<file path="config.mk">
export PLATFORM = ihp-sg13g2
export DESIGN_NAME = lfsr_victim_arbiter
export DESIGN_NICKNAME = d
export VERILOG_FILES = /design/src/rtl/lfsr_victim_arbiter_pkg.sv /design/src/rtl/lfsr_victim_arbiter_lfsr16_core.sv /design/src/rtl/lfsr_victim_arbiter.sv
export SDC_FILE = /design/constraint.sdc
export NUM_CORES = 1
export LEC_CHECK = 0
export ABC_AREA = 1
export CORE_MARGIN = 24
export CORE_UTILIZATION = 55
export DETAILED_ROUTE_END_ITERATION = 6
export DONT_BUFFER_PORTS = 1
export GPL_TIMING_DRIVEN = 0
export PLACE_DENSITY = 0.73
export SKIP_LAST_GASP = 1
export SLEW_MARGIN = 30
export SYNTH_ARGS = -nofsm -noshare
export SYNTH_HDL_FRONTEND = slang
export SYNTH_HIERARCHICAL = 1
export SYNTH_SLANG_ARGS = --single-unit
</file>
<file path="constraint.sdc">
create_clock -name clock_i -period 2.4 [get_ports clock_i]
set_input_delay 0.48 -clock clock_i [delete_from_list [all_inputs] [get_ports clock_i]]
set_output_delay 0.48 -clock clock_i [all_outputs]
set_load 0.02 [all_outputs]
</file>
<file path="src/rtl/lfsr_victim_arbiter_pkg.sv">
// Shared definitions for the LFSR victim arbiter: LFSR geometry, reset seed,
// feedback taps, FSM state encoding and the single-step function.
package lfsr_victim_arbiter_pkg;

  localparam int LFSR_W = 16;
  localparam logic [LFSR_W-1:0] LFSR_RST = 16'hACE1;

  // Fibonacci taps 16/14/13/11 expressed as zero-based bit positions
  localparam int TAP_0 = 15;
  localparam int TAP_1 = 13;
  localparam int TAP_2 = 12;
  localparam int TAP_3 = 10;

  typedef enum logic {
    WARM = 1'b0,
    RUN  = 1'b1
  } arb_state_e;

  function automatic logic [LFSR_W-1:0] lfsr_next(input logic [LFSR_W-1:0] s);
    return {s[LFSR_W-2:0], s[TAP_0] ^ s[TAP_1] ^ s[TAP_2] ^ s[TAP_3]};
  endfunction

endpackage

</file>
<file path="src/rtl/lfsr_victim_arbiter_lfsr16_core.sv">
// 16-bit Fibonacci LFSR register with synchronous load (priority) and step.
module lfsr16_core
  import lfsr_victim_arbiter_pkg::*;
(
  input  logic              i_clk,
  input  logic              i_rst,
  input  logic              i_step,
  input  logic              i_load,
  input  logic [LFSR_W-1:0] i_load_val,
  output logic [LFSR_W-1:0] o_state
);

  logic [LFSR_W-1:0] r_state;

  always_ff @(posedge i_clk or posedge i_rst) begin
    if (i_rst) begin
      r_state <= LFSR_RST;
    end else if (i_load) begin
      r_state <= i_load_val;
    end else if (i_step) begin
      r_state <= lfsr_next(r_state);
    end
  end

  assign o_state = r_state;

endmodule

</file>
<file path="src/rtl/lfsr_victim_arbiter.sv">
// Round-robin arbiter handing out values from a shared LFSR; a warm-up phase
// after reset or reseed runs the LFSR before the first grant is allowed.
module lfsr_victim_arbiter
  import lfsr_victim_arbiter_pkg::*;
#(
  parameter int N_REQ    = 4,
  parameter int WAY_BITS = 3,
  parameter int WARMUP   = 16
) (
  input  logic                clock_i,
  input  logic                reset_i,
  input  logic [13:0]         seed_i,
  input  logic                reseed_i,
  input  logic [N_REQ-1:0]    req_i,
  output logic [N_REQ-1:0]    ack_o,
  output logic [LFSR_W-1:0]   rand_o,
  output logic [WAY_BITS-1:0] victim_o,
  output logic                ready_o
);

  localparam int PTR_W = $clog2(N_REQ);

  arb_state_e        r_state, w_state_nxt;
  logic [7:0]        r_cnt, w_cnt_nxt;
  logic              r_ready, w_ready_nxt;
  logic [PTR_W-1:0]  r_rr_ptr, w_grant_idx;
  logic [N_REQ-1:0]  r_ack, w_elig, w_ack_nxt;
  logic [LFSR_W-1:0] r_rand, w_lfsr, w_seed_val;
  logic              w_grant_vld, w_step;
  int                w_cand;

  // An all-zero seed would lock the LFSR, so it falls back to the reset state
  assign w_seed_val = (seed_i == 14'd0) ? LFSR_RST : {seed_i[1:0], seed_i};
  assign w_step     = (r_state == WARM) || w_grant_vld;

  lfsr16_core u_lfsr (
    .i_clk      (clock_i),
    .i_rst      (reset_i),
    .i_step     (w_step),
    .i_load     (reseed_i),
    .i_load_val (w_seed_val),
    .o_state    (w_lfsr)
  );

  always_ff @(posedge clock_i or posedge reset_i) begin
    if (reset_i) begin
      r_state <= WARM;
      r_cnt   <= '0;
      r_ready <= 1'b0;
    end else begin
      r_state <= w_state_nxt;
      r_cnt   <= w_cnt_nxt;
      r_ready <= w_ready_nxt;
    end
  end

  always_comb begin
    w_state_nxt = r_state;
    w_cnt_nxt   = r_cnt;
    w_ready_nxt = r_ready;
    if (reseed_i) begin
      w_state_nxt = WARM;
      w_cnt_nxt   = '0;
      w_ready_nxt = 1'b0;
    end else if (r_state == WARM) begin
      w_cnt_nxt = r_cnt + 8'd1;
      if (r_cnt == 8'(WARMUP - 1)) begin
        w_state_nxt = RUN;
        w_ready_nxt = 1'b1;
      end
    end
  end

  // A requester acked this cycle sits out the decision made this cycle
  assign w_elig = (r_state == RUN && !reseed_i) ? (req_i & ~r_ack) : '0;

  always_comb begin
    w_grant_vld = 1'b0;
    w_grant_idx = '0;
    w_cand      = 0;
    for (int i = 0; i < N_REQ; i++) begin
      w_cand = int'(r_rr_ptr) + i;
      if (w_cand >= N_REQ) begin
        w_cand = w_cand - N_REQ;
      end
      if (!w_grant_vld && w_elig[w_cand[PTR_W-1:0]]) begin
        w_grant_vld = 1'b1;
        w_grant_idx = w_cand[PTR_W-1:0];
      end
    end
  end

  assign w_ack_nxt = w_grant_vld ? (N_REQ'(1) << w_grant_idx) : '0;

  always_ff @(posedge clock_i or posedge reset_i) begin
    if (reset_i) begin
      r_ack    <= '0;
      r_rand   <= '0;
      r_rr_ptr <= '0;
    end else begin
      r_ack <= w_ack_nxt;
      if (w_grant_vld) begin
        r_rand   <= w_lfsr;
        r_rr_ptr <= (w_grant_idx == PTR_W'(N_REQ - 1)) ? '0 : w_grant_idx + 1'b1;
      end
    end
  end

  assign ack_o    = r_ack;
  assign rand_o   = r_rand;
  assign victim_o = r_rand[WAY_BITS-1:0];
  assign ready_o  = r_ready;

endmodule

</file>
# [After elaboration in Yosys (flattened, before gate mapping)]
# Cells that the tools add are included.
# W data, S select, Z words.
[classes] eq_ne=3 bitwise_logic=6 mux=34 n_div=0 shifts=1 n_addsub=9 n_reduce_logical=13 n_lt_le_gt_ge=8 multipliers=0
[ops] cell="$mux W16" n=3
[ops] cell="$mux W2" n=9
[ops] cell="$mux W8" n=2
[ops] cell="$logic_not A14 Y1" n=1
[ops] cell="$mux W1" n=14
[ops] cell="$lt A2 B3 Y1 const B" n=4
[ops] cell="$ge A3 B3 Y1 const B" n=3
[ops] cell="$add A8 B1 Y8 const B" n=1
[ops] cell="$bmux W1 S2" n=4
[ops] cell="$eq A8 B4 Y1 const B" n=1
[ops] cell="$mux W4" n=2
[ops] cell="$sub A2 B1 Y2 const B" n=4
[ops] cell="$add A2 B2 Y3 const B" n=2
[ops] cell="$and A4 B4 Y4" n=1
[ops] cell="$logic_and A1 B1 Y1" n=4
[ops] cell="$logic_not A1 Y1" n=4
[ops] cell="$not A4 Y4" n=1
[ops] cell="$reduce_bool A2 Y1" n=2
[ops] cell="$shl A1 B2 Y4 const A" n=1
[ops] cell="$add A2 B1 Y3 const B" n=1
[ops] cell="$ge A2 B3 Y1 const B" n=1
[ops] cell="$xor A1 B1 Y1" n=3
[ops] cell="$add A2 B1 Y2 const B" n=1
[ops] cell="$eq A2 B2 Y1 const B" n=1
[ops] cell="4 further kinds" n=4
[word_totals] ff_bits=48 word_cells=81 ramBits=0 in_bits=21 out_inout_bits=24 romBits=0 latchBits=0 memories=0

# [Logic depth before layout (Yosys ltp)]
# Gate-level depths: netlist of the first run.
[depth] ltp_word=18 ltp_mapped=17 ltp_nobuf=14

# [Cells and area by module]
# The synthesis of the first run kept the hierarchy.
[by_module_without_submodules] mod="lfsr_victim_arbiter" n_inst=1 area_each_um2=3113.5 cells_each=188 seq_area_each_um2=1567.6
[by_module_without_submodules] mod="lfsr16_core" n_inst=1 area_each_um2=1529.4 cells_each=97 seq_area_each_um2=783.8

# [Worst setup path before layout of the first run]
# Ideal clock, no wire load.
[synth_timing] path_kind="input -> register" from="input port reseed_i" to="register u_lfsr.r_state[10], in the netlist u_lfsr/o_state[10]" arrival_time_ns=1.612 setup_time_ns=0.127 path_buffers=4 t_required_ns=2.273 path_stages=16 path_slack_ns=0.660 path_cell_list="buf_16 > nor2_2 > buf_8 > nand2_1 > nand2_1 > nand2_2 > nand2_2 > inv_1 > nand2_1 > buf_8 > inv_1 > nand2_1 > buf_16 > nor2_2 > inv_4 > o21ai_1"
[synth_via] elab_chain_cells=17 elab_cells_between_ends=24 cone_classes="mux: 14; reduce/logical: 10"
[synth_rtl] item="start, declared" line="lfsr_victim_arbiter.sv:13" text="input logic reseed_i,"
[synth_rtl] item="$logic_not A1 Y1 (*)" line="lfsr_victim_arbiter.sv:75" text="assign w_elig = (r_state == RUN && !reseed_i) ? (req_i & ~r_ack) : '0;"
[synth_rtl] item="$logic_and A1 B1 Y1 (*)" line="lfsr_victim_arbiter.sv:75"
[synth_rtl] item="$mux W4 (*)" line="lfsr_victim_arbiter.sv:75"
[synth_rtl] item="$bmux W1 S2" line="lfsr_victim_arbiter.sv:86" text="if (!w_grant_vld && w_elig[w_cand[PTR_W-1:0]]) begin"
[synth_rtl] item="$mux W1 (not written as such)" line="lfsr_victim_arbiter.sv:86"
[synth_rtl] item="$mux W1" line="lfsr_victim_arbiter.sv:86"
[synth_rtl] item="$logic_not A1 Y1" line="lfsr_victim_arbiter.sv:86"
[synth_rtl] item="$logic_and A1 B1 Y1" line="lfsr_victim_arbiter.sv:86"
[synth_rtl] item="[2 not listed]"
[synth_rtl] item="$logic_and A1 B1 Y1" line="lfsr_victim_arbiter.sv:86"
[synth_rtl] item="$mux W1" line="lfsr_victim_arbiter.sv:86"
[synth_rtl] item="$logic_not A1 Y1" line="lfsr_victim_arbiter.sv:86"
[synth_rtl] item="$logic_and A1 B1 Y1" line="lfsr_victim_arbiter.sv:86"
[synth_rtl] item="$mux W1 (*)" line="lfsr_victim_arbiter.sv:86"
[synth_rtl] item="$logic_or A1 B1 Y1 (*)" line="lfsr_victim_arbiter.sv:34" text="assign w_step = (r_state == WARM) || w_grant_vld;"
[synth_rtl] item="net w_step" line="lfsr_victim_arbiter.sv:29" text="logic w_grant_vld, w_step;"
[synth_rtl] item="$reduce_bool A2 Y1 (no source line) (*)"
[synth_rtl] item="end signal, assigned" line="lfsr_victim_arbiter_lfsr16_core.sv:19" text="r_state <= i_load_val;"
[synth_rtl] item="end signal, assigned" line="lfsr_victim_arbiter_lfsr16_core.sv:21" text="r_state <= lfsr_next(r_state);"
[synth_rtl] item="end, declared" line="lfsr_victim_arbiter_lfsr16_core.sv:13" text="logic [LFSR_W-1:0] r_state;"
# The timed path passes the listed nets; every way through them passes the cells marked *. The select of a mux whose other input is x is not followed.
# A chain may end at the register's enable or synchronous reset.

# [Worst setup path after layout of the first run]
[layout_timing] from="input port reseed_i" to="register u_lfsr.r_state[2], in the netlist u_lfsr/o_state[2]"
# The elaborated chain is that of the path after synthesis.

==> out/qor.yml, run 1 <==
setup_path:
  crit_chain: "buf_16 -> buf_2 -> nor2_2 -> buf_8 -> buf_1 -> nand3_1 -> nand2_2 -> nor2_2 -> nand2_1 -> buf_8 -> inv_1 -> nand2_2 -> buf_16 -> buf_1 -> nor2_2 -> buf_2 -> inv_4 -> buf_1 -> o21ai_1"
  crit_arrival_ns: 2.34
  critPathCaptureType: "register"
  r2r_cells: 19
  critical-path-max-stage-delay_ns: 0.16
  worstReg2RegEnd: "u_lfsr/o_state[2]"
  path_delay_family: "buffers and inverters"
  path_buf_inv: 11
  crit_fanout: 8
  required_ns: 2.49
  cpMaxStageDelayCell: "buf_2"
  r2r_start: "r_rr_ptr[0]"
  start_kind: "input port"
  r2r_slack_ns: 0.27
  path_class: "in2reg"
sta:
  slew_headroom_pct: 89.5
  setup_viol: 0
  period_minus_slack_ns: 2.25
  drv_slew: 0
  rsz0062_at_grt: "false"
  fmax_mhz: 445
  drv_fanout: 0
  worstMarginPinSlew_ns: 0.264
  fin_crit_sh_pct: 93.6
  finClkSkew_ns: 0.00846
  finalHoldViolCount: 0
logic_synthesis:
  synth-seq-cells: 48
  syn_inst: 285
  synthMuxAreaShare_pct: 6.25
  synth-compound-area-share_pct: 8.44
  synth_comb_area_leader: "simple AND/OR/NAND/NOR gates"
  synth.cell_area_mm2: 0.00464
  yosysSeqAreaShare_pct: 50.6
  synthTopCellsByArea: "dfrbpq_1, nand2_1, mux2_1, nand3_1, o21ai_1"
  synthXorXnorAreaFrac_pct: 1.56
  synth_top_area_cell: "dfrbpq_1"
  synth_warnings: 4
  syn_nets: 306
  yosysTopAreaCellShare_pct: 50.6
  synth_simple_gate_area_share_pct: 23.2
  netlist-cell-type-count: 29
  synth.avg_cell_area_um2: 16.3
  synth_flop_cell: "dfrbpq_1"
placed_design:
  numPortBuffers: 0
  dp.cells: 305
  gp_congestion: 0.522
  hpwl_mm: 6.60
drt:
  first_pass_iters: 4
  drtIter0Drc: 83
  drt-total-wl_mm: 8.28
  drc: 0
  ant_nets: 0
  wl_per_cell_um: 26.4
  vias_per_cell: 6.15
  vias: 1931
die:
  num_rows: 23
  die_w_um: 140
  coreArea_mm2: 0.00797
  ios: 45
  die_area_mm2: 0.0196
  start_util_pct: 58.3
  die_y_um: 140
  nWellTaps: 0
clock_tree:
  clock_sinks: 48
  cts_root_buf: "buf_4"
  clockBufferDepth: 2
  tritoncts: "built"
  postCtsSetupRepairBufs: 0
  cts_buffers: 9
  clk_latency_ns: 0.24
  cts_hold_buf: 0
  ctsResizeCount: 1
  path_clk_slew_ns: 0.05
  cts_htree_levels: 3
finish:
  syn_to_final_growth_pct: 6.14
  fin_cells: 314
  final_nets: 337
  diodes: 0
  post-route-util_pct: 61.8
  drive_above_1_share_pct: 13.1
hold_path:
  worstHoldPathCells: 1
  min_to: "rand_o[14]"
  worstHoldPathType: "reg2reg"
  hp-start: "u_lfsr/o_state[14]"
global_route:
  grt_pass1_vias: 2020
  grt_max_degree: 9
  grt-ovfl-total: 0
  grt_first_pass_wirelength_mm: 13.2
  grt_antenna_before_repair: 0
  grt_use_total_pct: 6.07
power_and_ir_drop:
  p_leak_nw: 219
  power.total_mw: 2.52
  peakVddDrop_v: 0.00382
  cellPowerDensity_mw_per_mm2: 512
status:
  outcome: "completed"
run:
  maxCapViolCount: 0
==> worst max-delay path by stage <==
stage / startpoint / endpoint / slack [ns] / cells after the start
3_3_place_gp: reseed_i / u_lfsr/o_state[1] / 0.46 / 16
5_1_grt: reseed_i / u_lfsr/o_state[13] / 0.02 / 19
3_5_place_dp: reseed_i / u_lfsr/o_state[2] / -0.28 / 19
6_report: reseed_i / u_lfsr/o_state[2] / 0.15 / 19
4_1_cts: reseed_i / u_lfsr/o_state[2] / 0.03 / 19
2_1_floorplan: reseed_i / u_lfsr/o_state[10] / 0.66 / 16
==> registers in the layout, summed over array words and instances, names as in the netlist <==
signal          count
rand_o             16
r_state             1
r_cnt               8
ready_o             1
r_rr_ptr            2
u_lfsr/o_state     16
ack_o               4
==> cells in the mapped netlist (2+ instances only) <==
library cell,n
a21o_1,6
a21oi_1,8
a22oi_1,4
buf_1,4
buf_16,2
buf_2,2
buf_8,4
dfrbpq_1,48
inv_1,36
mux2_1,16
nand2_1,42
nand2_2,11
nand2b_1,9
nand3_1,25
nor2_1,17
nor2_2,4
nor3_1,9
nor4_1,3
o21ai_1,22
xnor2_1,2
xor2_1,3
==> area by class of cell <==
cell class,count,area [um2]
multi-input combinational,186,1830
inverter,38,214
sequential,48,2350
buffer,13,247
clock buffer,9,131
fill,404,3040
timing repair buffer,20,151
==> through the flow <==
step / setup slack, ns / cell area (um2) / setup TNS, ns / hold slack [ns]
after global routing: 0.0239 / 4930 / 0 / 0.326
after CTS: 0.0270 / 4920 / 0 / 0.313
after global placement: 0.465 / 4640 / 0 / 0.275
final: 0.153 / 4930 / 0 / 0.315
after floorplan: 0.660 / 4640 / 0 / 0.262
after detailed placement: -0.276 / 4790 / -2.54 / 0.303
==> logic make-up after synthesis <==
kind of cell,after synthesis
flops,48
compound gates,40
buf+inv,51
xor+xnor,5
mux,16
simple gates,125
==> where the power goes <==
part           internal, mW  switching (mW)  total (mW)
Clock                 0.138           0.165       0.303
Combinational         0.349           0.336       0.685
Sequential             1.35           0.179        1.53
==> cells in the final DEF, fill, tap and decap left out, types with 2 or more instances in the layout <==
cell / count
dfrbpq_1: 48
inv_1: 36
xnor2_1: 2
buf_8: 4
nor2_2: 4
nor4_1: 3
nor2_1: 17
a21oi_1: 8
mux2_1: 16
buf_2: 5
a21o_1: 6
buf_1: 21
a22oi_1: 4
nand2_2: 12
nand2b_1: 9
o21ai_1: 22
buf_4: 10
nand3_1: 25
nand2_1: 41
xor2_1: 3
nor3_1: 9
buf_16: 2
==> per-layer routing <==
layer / wire, um / vias up / part of all wire (%) / global-route usage (%)
Metal5: 4 / - / 0.048 / 0
Metal4: 146 / 2 / 1.8 / 0.165
Metal3: 3680 / 34 / 44 / 9.45
Metal2: 4450 / 867 / 54 / 15.4
Metal1: - / 1028 / - / -
Power figures use the tool's default switching activity.
==> run 2: changes to the inputs <==
--- a/config.mk
+++ b/config.mk
@@ -5,7 +5,6 @@
 export SDC_FILE = /design/constraint.sdc
 export NUM_CORES = 1
 export LEC_CHECK = 0
-export ABC_AREA = 1
 export CORE_MARGIN = 24
 export CORE_UTILIZATION = 55
 export DETAILED_ROUTE_END_ITERATION = 6
==> out/qor.yml, run 2 <==
status:
  outcome: "completed"
logic_synthesis:
  synth_top_area_cell: "dfrbpq_1"
  syn_inst: 240
  syn_nets: 261
  netlist-cell-type-count: 34
  synth-seq-cells: 48
  synth.most_common_cell: "dfrbpq_1"
  yosysTopAreaCellShare_pct: 52.3
  synth_warnings: 4
  synth_flop_cell: "dfrbpq_1"
  synthTopCellsByArea: "dfrbpq_1, mux2_1, mux2_2, o21ai_1, nand2b_1"
  synth.cell_area_mm2: 0.00450
  synth.avg_cell_area_um2: 18.7
  yosysSeqAreaShare_pct: 52.3
  synthTopCellsByCount: "dfrbpq_1, o21ai_1, inv_1, mux2_1, nand2b_1"
die:
  coreArea_mm2: 0.00785
  nWellTaps: 0
  die_area_mm2: 0.0192
  die_y_um: 138
  num_rows: 23
  ios: 45
  die_w_um: 138
  start_util_pct: 57.3
setup_path:
  critPathCaptureType: "register"
  path_delay_family: "buffers and inverters"
  path_class: "in2reg"
  required_ns: 2.51
  crit_fanout: 8
  critical-path-max-stage-delay_ns: 0.26
  crit_chain: "nor2b_2 -> nor4_2 -> o21ai_1 -> buf_16 -> buf_1 -> buf_16 -> buf_1 -> nor2b_1 -> nor3_1 -> a21oi_1"
  path_buf_inv: 4
  cpMaxStageDelayCell: "buf_1"
  r2r_slack_ns: 0.64
  crit_arrival_ns: 1.88
  start_kind: "input port"
clock_tree:
  tritoncts: "built"
  ctsResizeCount: 0
  clockBufferDepth: 2
  cts_hold_buf: 0
  clk_latency_ns: 0.23
  path_clk_slew_ns: 0.05
  cts_htree_levels: 3
  cts_root_buf: "buf_4"
  clock_sinks: 48
  postCtsSetupRepairBufs: 0
  cts_buffers: 9
global_route:
  grt_antenna_before_repair: 0
  grt_use_total_pct: 5.61
  grt_pass1_vias: 1762
  grt_max_degree: 9
  grt_first_pass_wirelength_mm: 11.8
  grt-ovfl-total: 0
drt:
  vias: 1658
  ant_nets: 0
  wl_metal3_mm: 3.42
  route.metal4.wl_um: 52
  wl_per_cell_um: 28.3
  first_pass_iters: 4
  vias_per_cell: 6.26
  drc: 0
  drtIter0Drc: 171
  wl_metal2_mm: 4.03
  drt-total-wl_mm: 7.51
sta:
  drv_fanout: 0
  fin_crit_sh_pct: 74.1
  setup_viol: 0
  setup_slack_ns: 0.623
  period_minus_slack_ns: 1.78
  hold_ws_ns: 0.336
  worstMarginPinSlew_ns: 0.300
  finClkSkew_ns: 0.00456
  finalHoldViolCount: 0
  fin_setup_tns_ns: 0
  drv_slew: 0
  fmax_mhz: 563
  rsz0062_at_grt: "false"
  slew_headroom_pct: 88.0
placed_design:
  numPortBuffers: 0
  gp_congestion: 0.492
  hpwl_mm: 6.08
  pre_cts_ws_ns: 0.403
finish:
  diodes: 0
  post-route-util_pct: 60.5
  drive_above_1_share_pct: 13.2
  final_common_cell: "dfrbpq_1"
  final_nets: 288
  final_cell_mix: "dfrbpq_1, buf_1, o21ai_1"
  syn_to_final_growth_pct: 5.49
power_and_ir_drop:
  power.total_mw: 1.51
  peakVddDrop_v: 0.00393
  cellPowerDensity_mw_per_mm2: 319
  p_leak_nw: 220
run:
  maxCapViolCount: 0
hold_path:
  worstHoldPathType: "reg2reg"
-- run 2: logic make-up (layout without fill, tap and decap cells) --
logic type                count (synthesis)  in the layout  synth area share (%)
muxes                                    25             25                  10.4
xor gates and xnor gates                 10             10                  3.23
buffers and inverters                    30             55                  7.06
and+or+nand+nor                          91             91                  19.4
DFF                                      48             48                  52.3
AOI/OAI and AO/OA                        36             36                  7.62
-- run 2: layout make-up --
class / count / area (um2)
flip-flops and latches: 48 / 2350
multi-input cells: 162 / 1830
fillers: 410 / 3100
repair buffers: 16 / 116
inverters: 17 / 105
plain buffers: 13 / 212
clock buffers: 9 / 131
-- run 2: metrics by stage --
step | instance area, um2 | instances
finish | 4740 | 265
detailed placement | 4610 | 256
global placement | 4500 | 240
CTS | 4740 | 265
global route | 4740 | 265
floorplan | 4500 | 240
-- run 2: final timing paths --
check / from / endpoint / cells past startpoint
worst min register to register: r_cnt[7] / r_cnt[7] / 2
worst min-delay path: r_cnt[7] / r_cnt[7] / 2
worst max register to register: ack_o[3] / u_lfsr/o_state[10] / 10
max in group asynchronous: reset_i / ack_o[1] / 4
worst max-delay path: req_i[3] / u_lfsr/o_state[10] / 10
min in group asynchronous: reset_i / u_lfsr/o_state[15] / 1
-- run 2: tightest hold or removal path: cells and delay by family (launching register included) --
family,cells,cell delay (ns)
flip-flops,1,0.20
XOR/XNOR,1,0.08
AND/OR/NAND/NOR,1,0.03
-- run 2: power breakdown --
part           total (mW)  internal [mW]  switching, mW
Sequential           1.12           1.11         0.0160
Clock               0.304          0.138          0.166
Combinational      0.0839         0.0411         0.0428
Total                1.51           1.29          0.225
-- run 2: per-layer routing --
metal	global-route usage (%)	up-vias	part of all wire, %
Metal5	0	-	0
Metal2	13.9	743	54
Metal1	-	902	-
Metal3	9.11	13	46
Metal4	0	0	0.69
==> run 3: changes to the inputs <==
--- a/config.mk
+++ b/config.mk
@@ -10,7 +10,7 @@
 export DETAILED_ROUTE_END_ITERATION = 6
 export DONT_BUFFER_PORTS = 1
 export GPL_TIMING_DRIVEN = 0
-export PLACE_DENSITY = 0.73
+export PLACE_DENSITY = 0.76
 export SKIP_LAST_GASP = 1
 export SLEW_MARGIN = 30
 export SYNTH_ARGS = -nofsm -noshare
==> constraint.sdc (replaced) <==
create_clock -name clock_i -period 1.6 [get_ports clock_i]
set_input_delay 0.32 -clock clock_i [delete_from_list [all_inputs] [get_ports clock_i]]
set_output_delay 0.32 -clock clock_i [all_outputs]
set_load 0.02 [all_outputs]
==> out/qor.yml, run 3 (synthesis results as in run 2) <==
drt:
  drtIter0Drc: 171
  first_pass_iters: 4
  vias_per_cell: 6.52
  top_layer_used: "Metal4"
  vias: 1779
  wl_metal2_mm: 4.21
  route.metal4.wl_um: 163
  wl_per_cell_um: 28.5
  drc: 0
  ant_nets: 0
  wl_metal3_mm: 3.42
  drt-total-wl_mm: 7.79
clock_tree:
  tritoncts: "built"
  cts_htree_levels: 3
  cts_root_buf: "buf_4"
  cts_hold_buf: 0
  cts_buffers: 9
  clockBufferDepth: 2
  clk_latency_ns: 0.23
  clock_sinks: 48
  path_clk_slew_ns: 0.05
finish:
  diodes: 0
  syn_to_final_growth_pct: 6.98
  final_cell_mix: "dfrbpq_1, buf_1, o21ai_1"
  seq_area_mm2: 0.00235
  final_nets: 296
  drive_above_1_share_pct: 13.6
  post-route-util_pct: 61.3
  final_common_cell: "dfrbpq_1"
  multi_input_area_mm2: 0.00183
  fin_cells: 273
  n_fill_cell: 377
sta:
  drv_slew: 0
  fmax_mhz: 674
  setup_viol: 0
  finalHoldViolCount: 0
  worstMarginPinSlew_ns: 0.227
  drv_fanout: 0
  slew_headroom_pct: 90.9
  period_minus_slack_ns: 1.48
  rsz0062_at_grt: "false"
  finClkSkew_ns: 0.00513
  fin_crit_sh_pct: 92.8
run:
  maxCapViolCount: 0
status:
  outcome: "completed"
global_route:
  grt_use_total_pct: 5.66
  grt_pass1_vias: 1782
  grt-ovfl-total: 0
  grt_max_degree: 9
  grt_antenna_before_repair: 0
  grt_first_pass_wirelength_mm: 12.0
die:
  nWellTaps: 0
  die_y_um: 138
  coreArea_mm2: 0.00785
  num_rows: 23
  start_util_pct: 57.3
  ios: 45
  die_w_um: 138
  die_area_mm2: 0.0192
setup_path:
  required_ns: 1.71
  r2r_start: "ack_o[3]"
  crit_fanout: 8
  path_class: "reg2reg"
  critPathCaptureType: "register"
  crit_arrival_ns: 1.59
  start_kind: "register"
  cp-startpoint: "ack_o[3]"
power_and_ir_drop:
  cellPowerDensity_mw_per_mm2: 474
  p_leak_nw: 221
  peakVddDrop_v: 0.00659
placed_design:
  dp.cells: 256
  gp_congestion: 0.493
  hpwl_mm: 6.03
  numPortBuffers: 0
hold_path:
  hp-start: "seed_i[9]"
  worstHoldPathType: "in2reg"
-- run 3: cell count changes in the layout (fill, tap and decap cells not counted), sizes merged --
| cell | previous run | this run |
|---|---|---|
| buf | 38 | 46 |
-- run 3: layout make-up --
| type | instances | share of cell area [%] |
|---|---|---|
| multi-input cells | 162 | 38.0 |
| plain buffers | 13 | 4.41 |
| inverters | 17 | 2.19 |
| clock buffers | 9 | 2.71 |
| flip-flops and latches | 48 | 48.9 |
| repair buffers | 24 | 3.81 |
-- run 3: what timing repair did --
action | 4_1_cts | 5_1_grt
endpoints found under the setup margin | 5 | 4
resized for setup | 2 | 1
setup buffers | 0 | 8
endpoints found under the hold margin | 0 | 0
cloned | 0 | 0
pin swaps | 1 | 1
-- run 3: final timing paths --
kind	endpoint	slack, ns	cells past startpoint
min in group asynchronous	rand_o[11]	0.46	2
max reg2reg	u_lfsr/o_state[10]	0.12	10
min	u_lfsr/o_state[9]	0.18	2
min reg2reg	r_cnt[7]	0.33	2
max	u_lfsr/o_state[10]	0.12	10
max in group asynchronous	rand_o[2]	0.83	3
-- run 3: metal layers --
metal	track usage [%]	vias up
Metal1	-	924
Metal2	14.5	814
Metal3	8.78	41
Metal4	0	0
Metal5	0	-
-- run 3: report_power, final --
part / internal [mW] / switching, mW
clock: 0.207 / 0.254
combinational: 0.0645 / 0.0680
sequential: 1.66 / 0.0244
-- run 3: stage by stage --
stage	cell area, um2	power (mW)	hold slack (ns)	setup slack, ns	setup TNS (ns)
3_5_place_dp	4610	1.83	0.318	-0.253	-1.25
2_1_floorplan	4500	1.80	0.295	0.348	0
6_report	4810	2.28	0.184	0.116	0
3_3_place_gp	4500	1.82	0.309	0.262	0
5_1_grt	4810	2.36	0.165	0.00433	0
4_1_cts	4750	2.28	0.180	0.0305	0
-- run 3: critical path, cell delays in order (launching register included) --
cell and delay [ns]:
dfrbpq_1 0.26, nor2b_2 0.08, nor4_2 0.18, o21ai_1 0.16
buf_16 0.12, buf_4 0.11, buf_16 0.09, buf_2 0.10
nor2b_1 0.08, nor3_1 0.11, a21oi_1 0.06
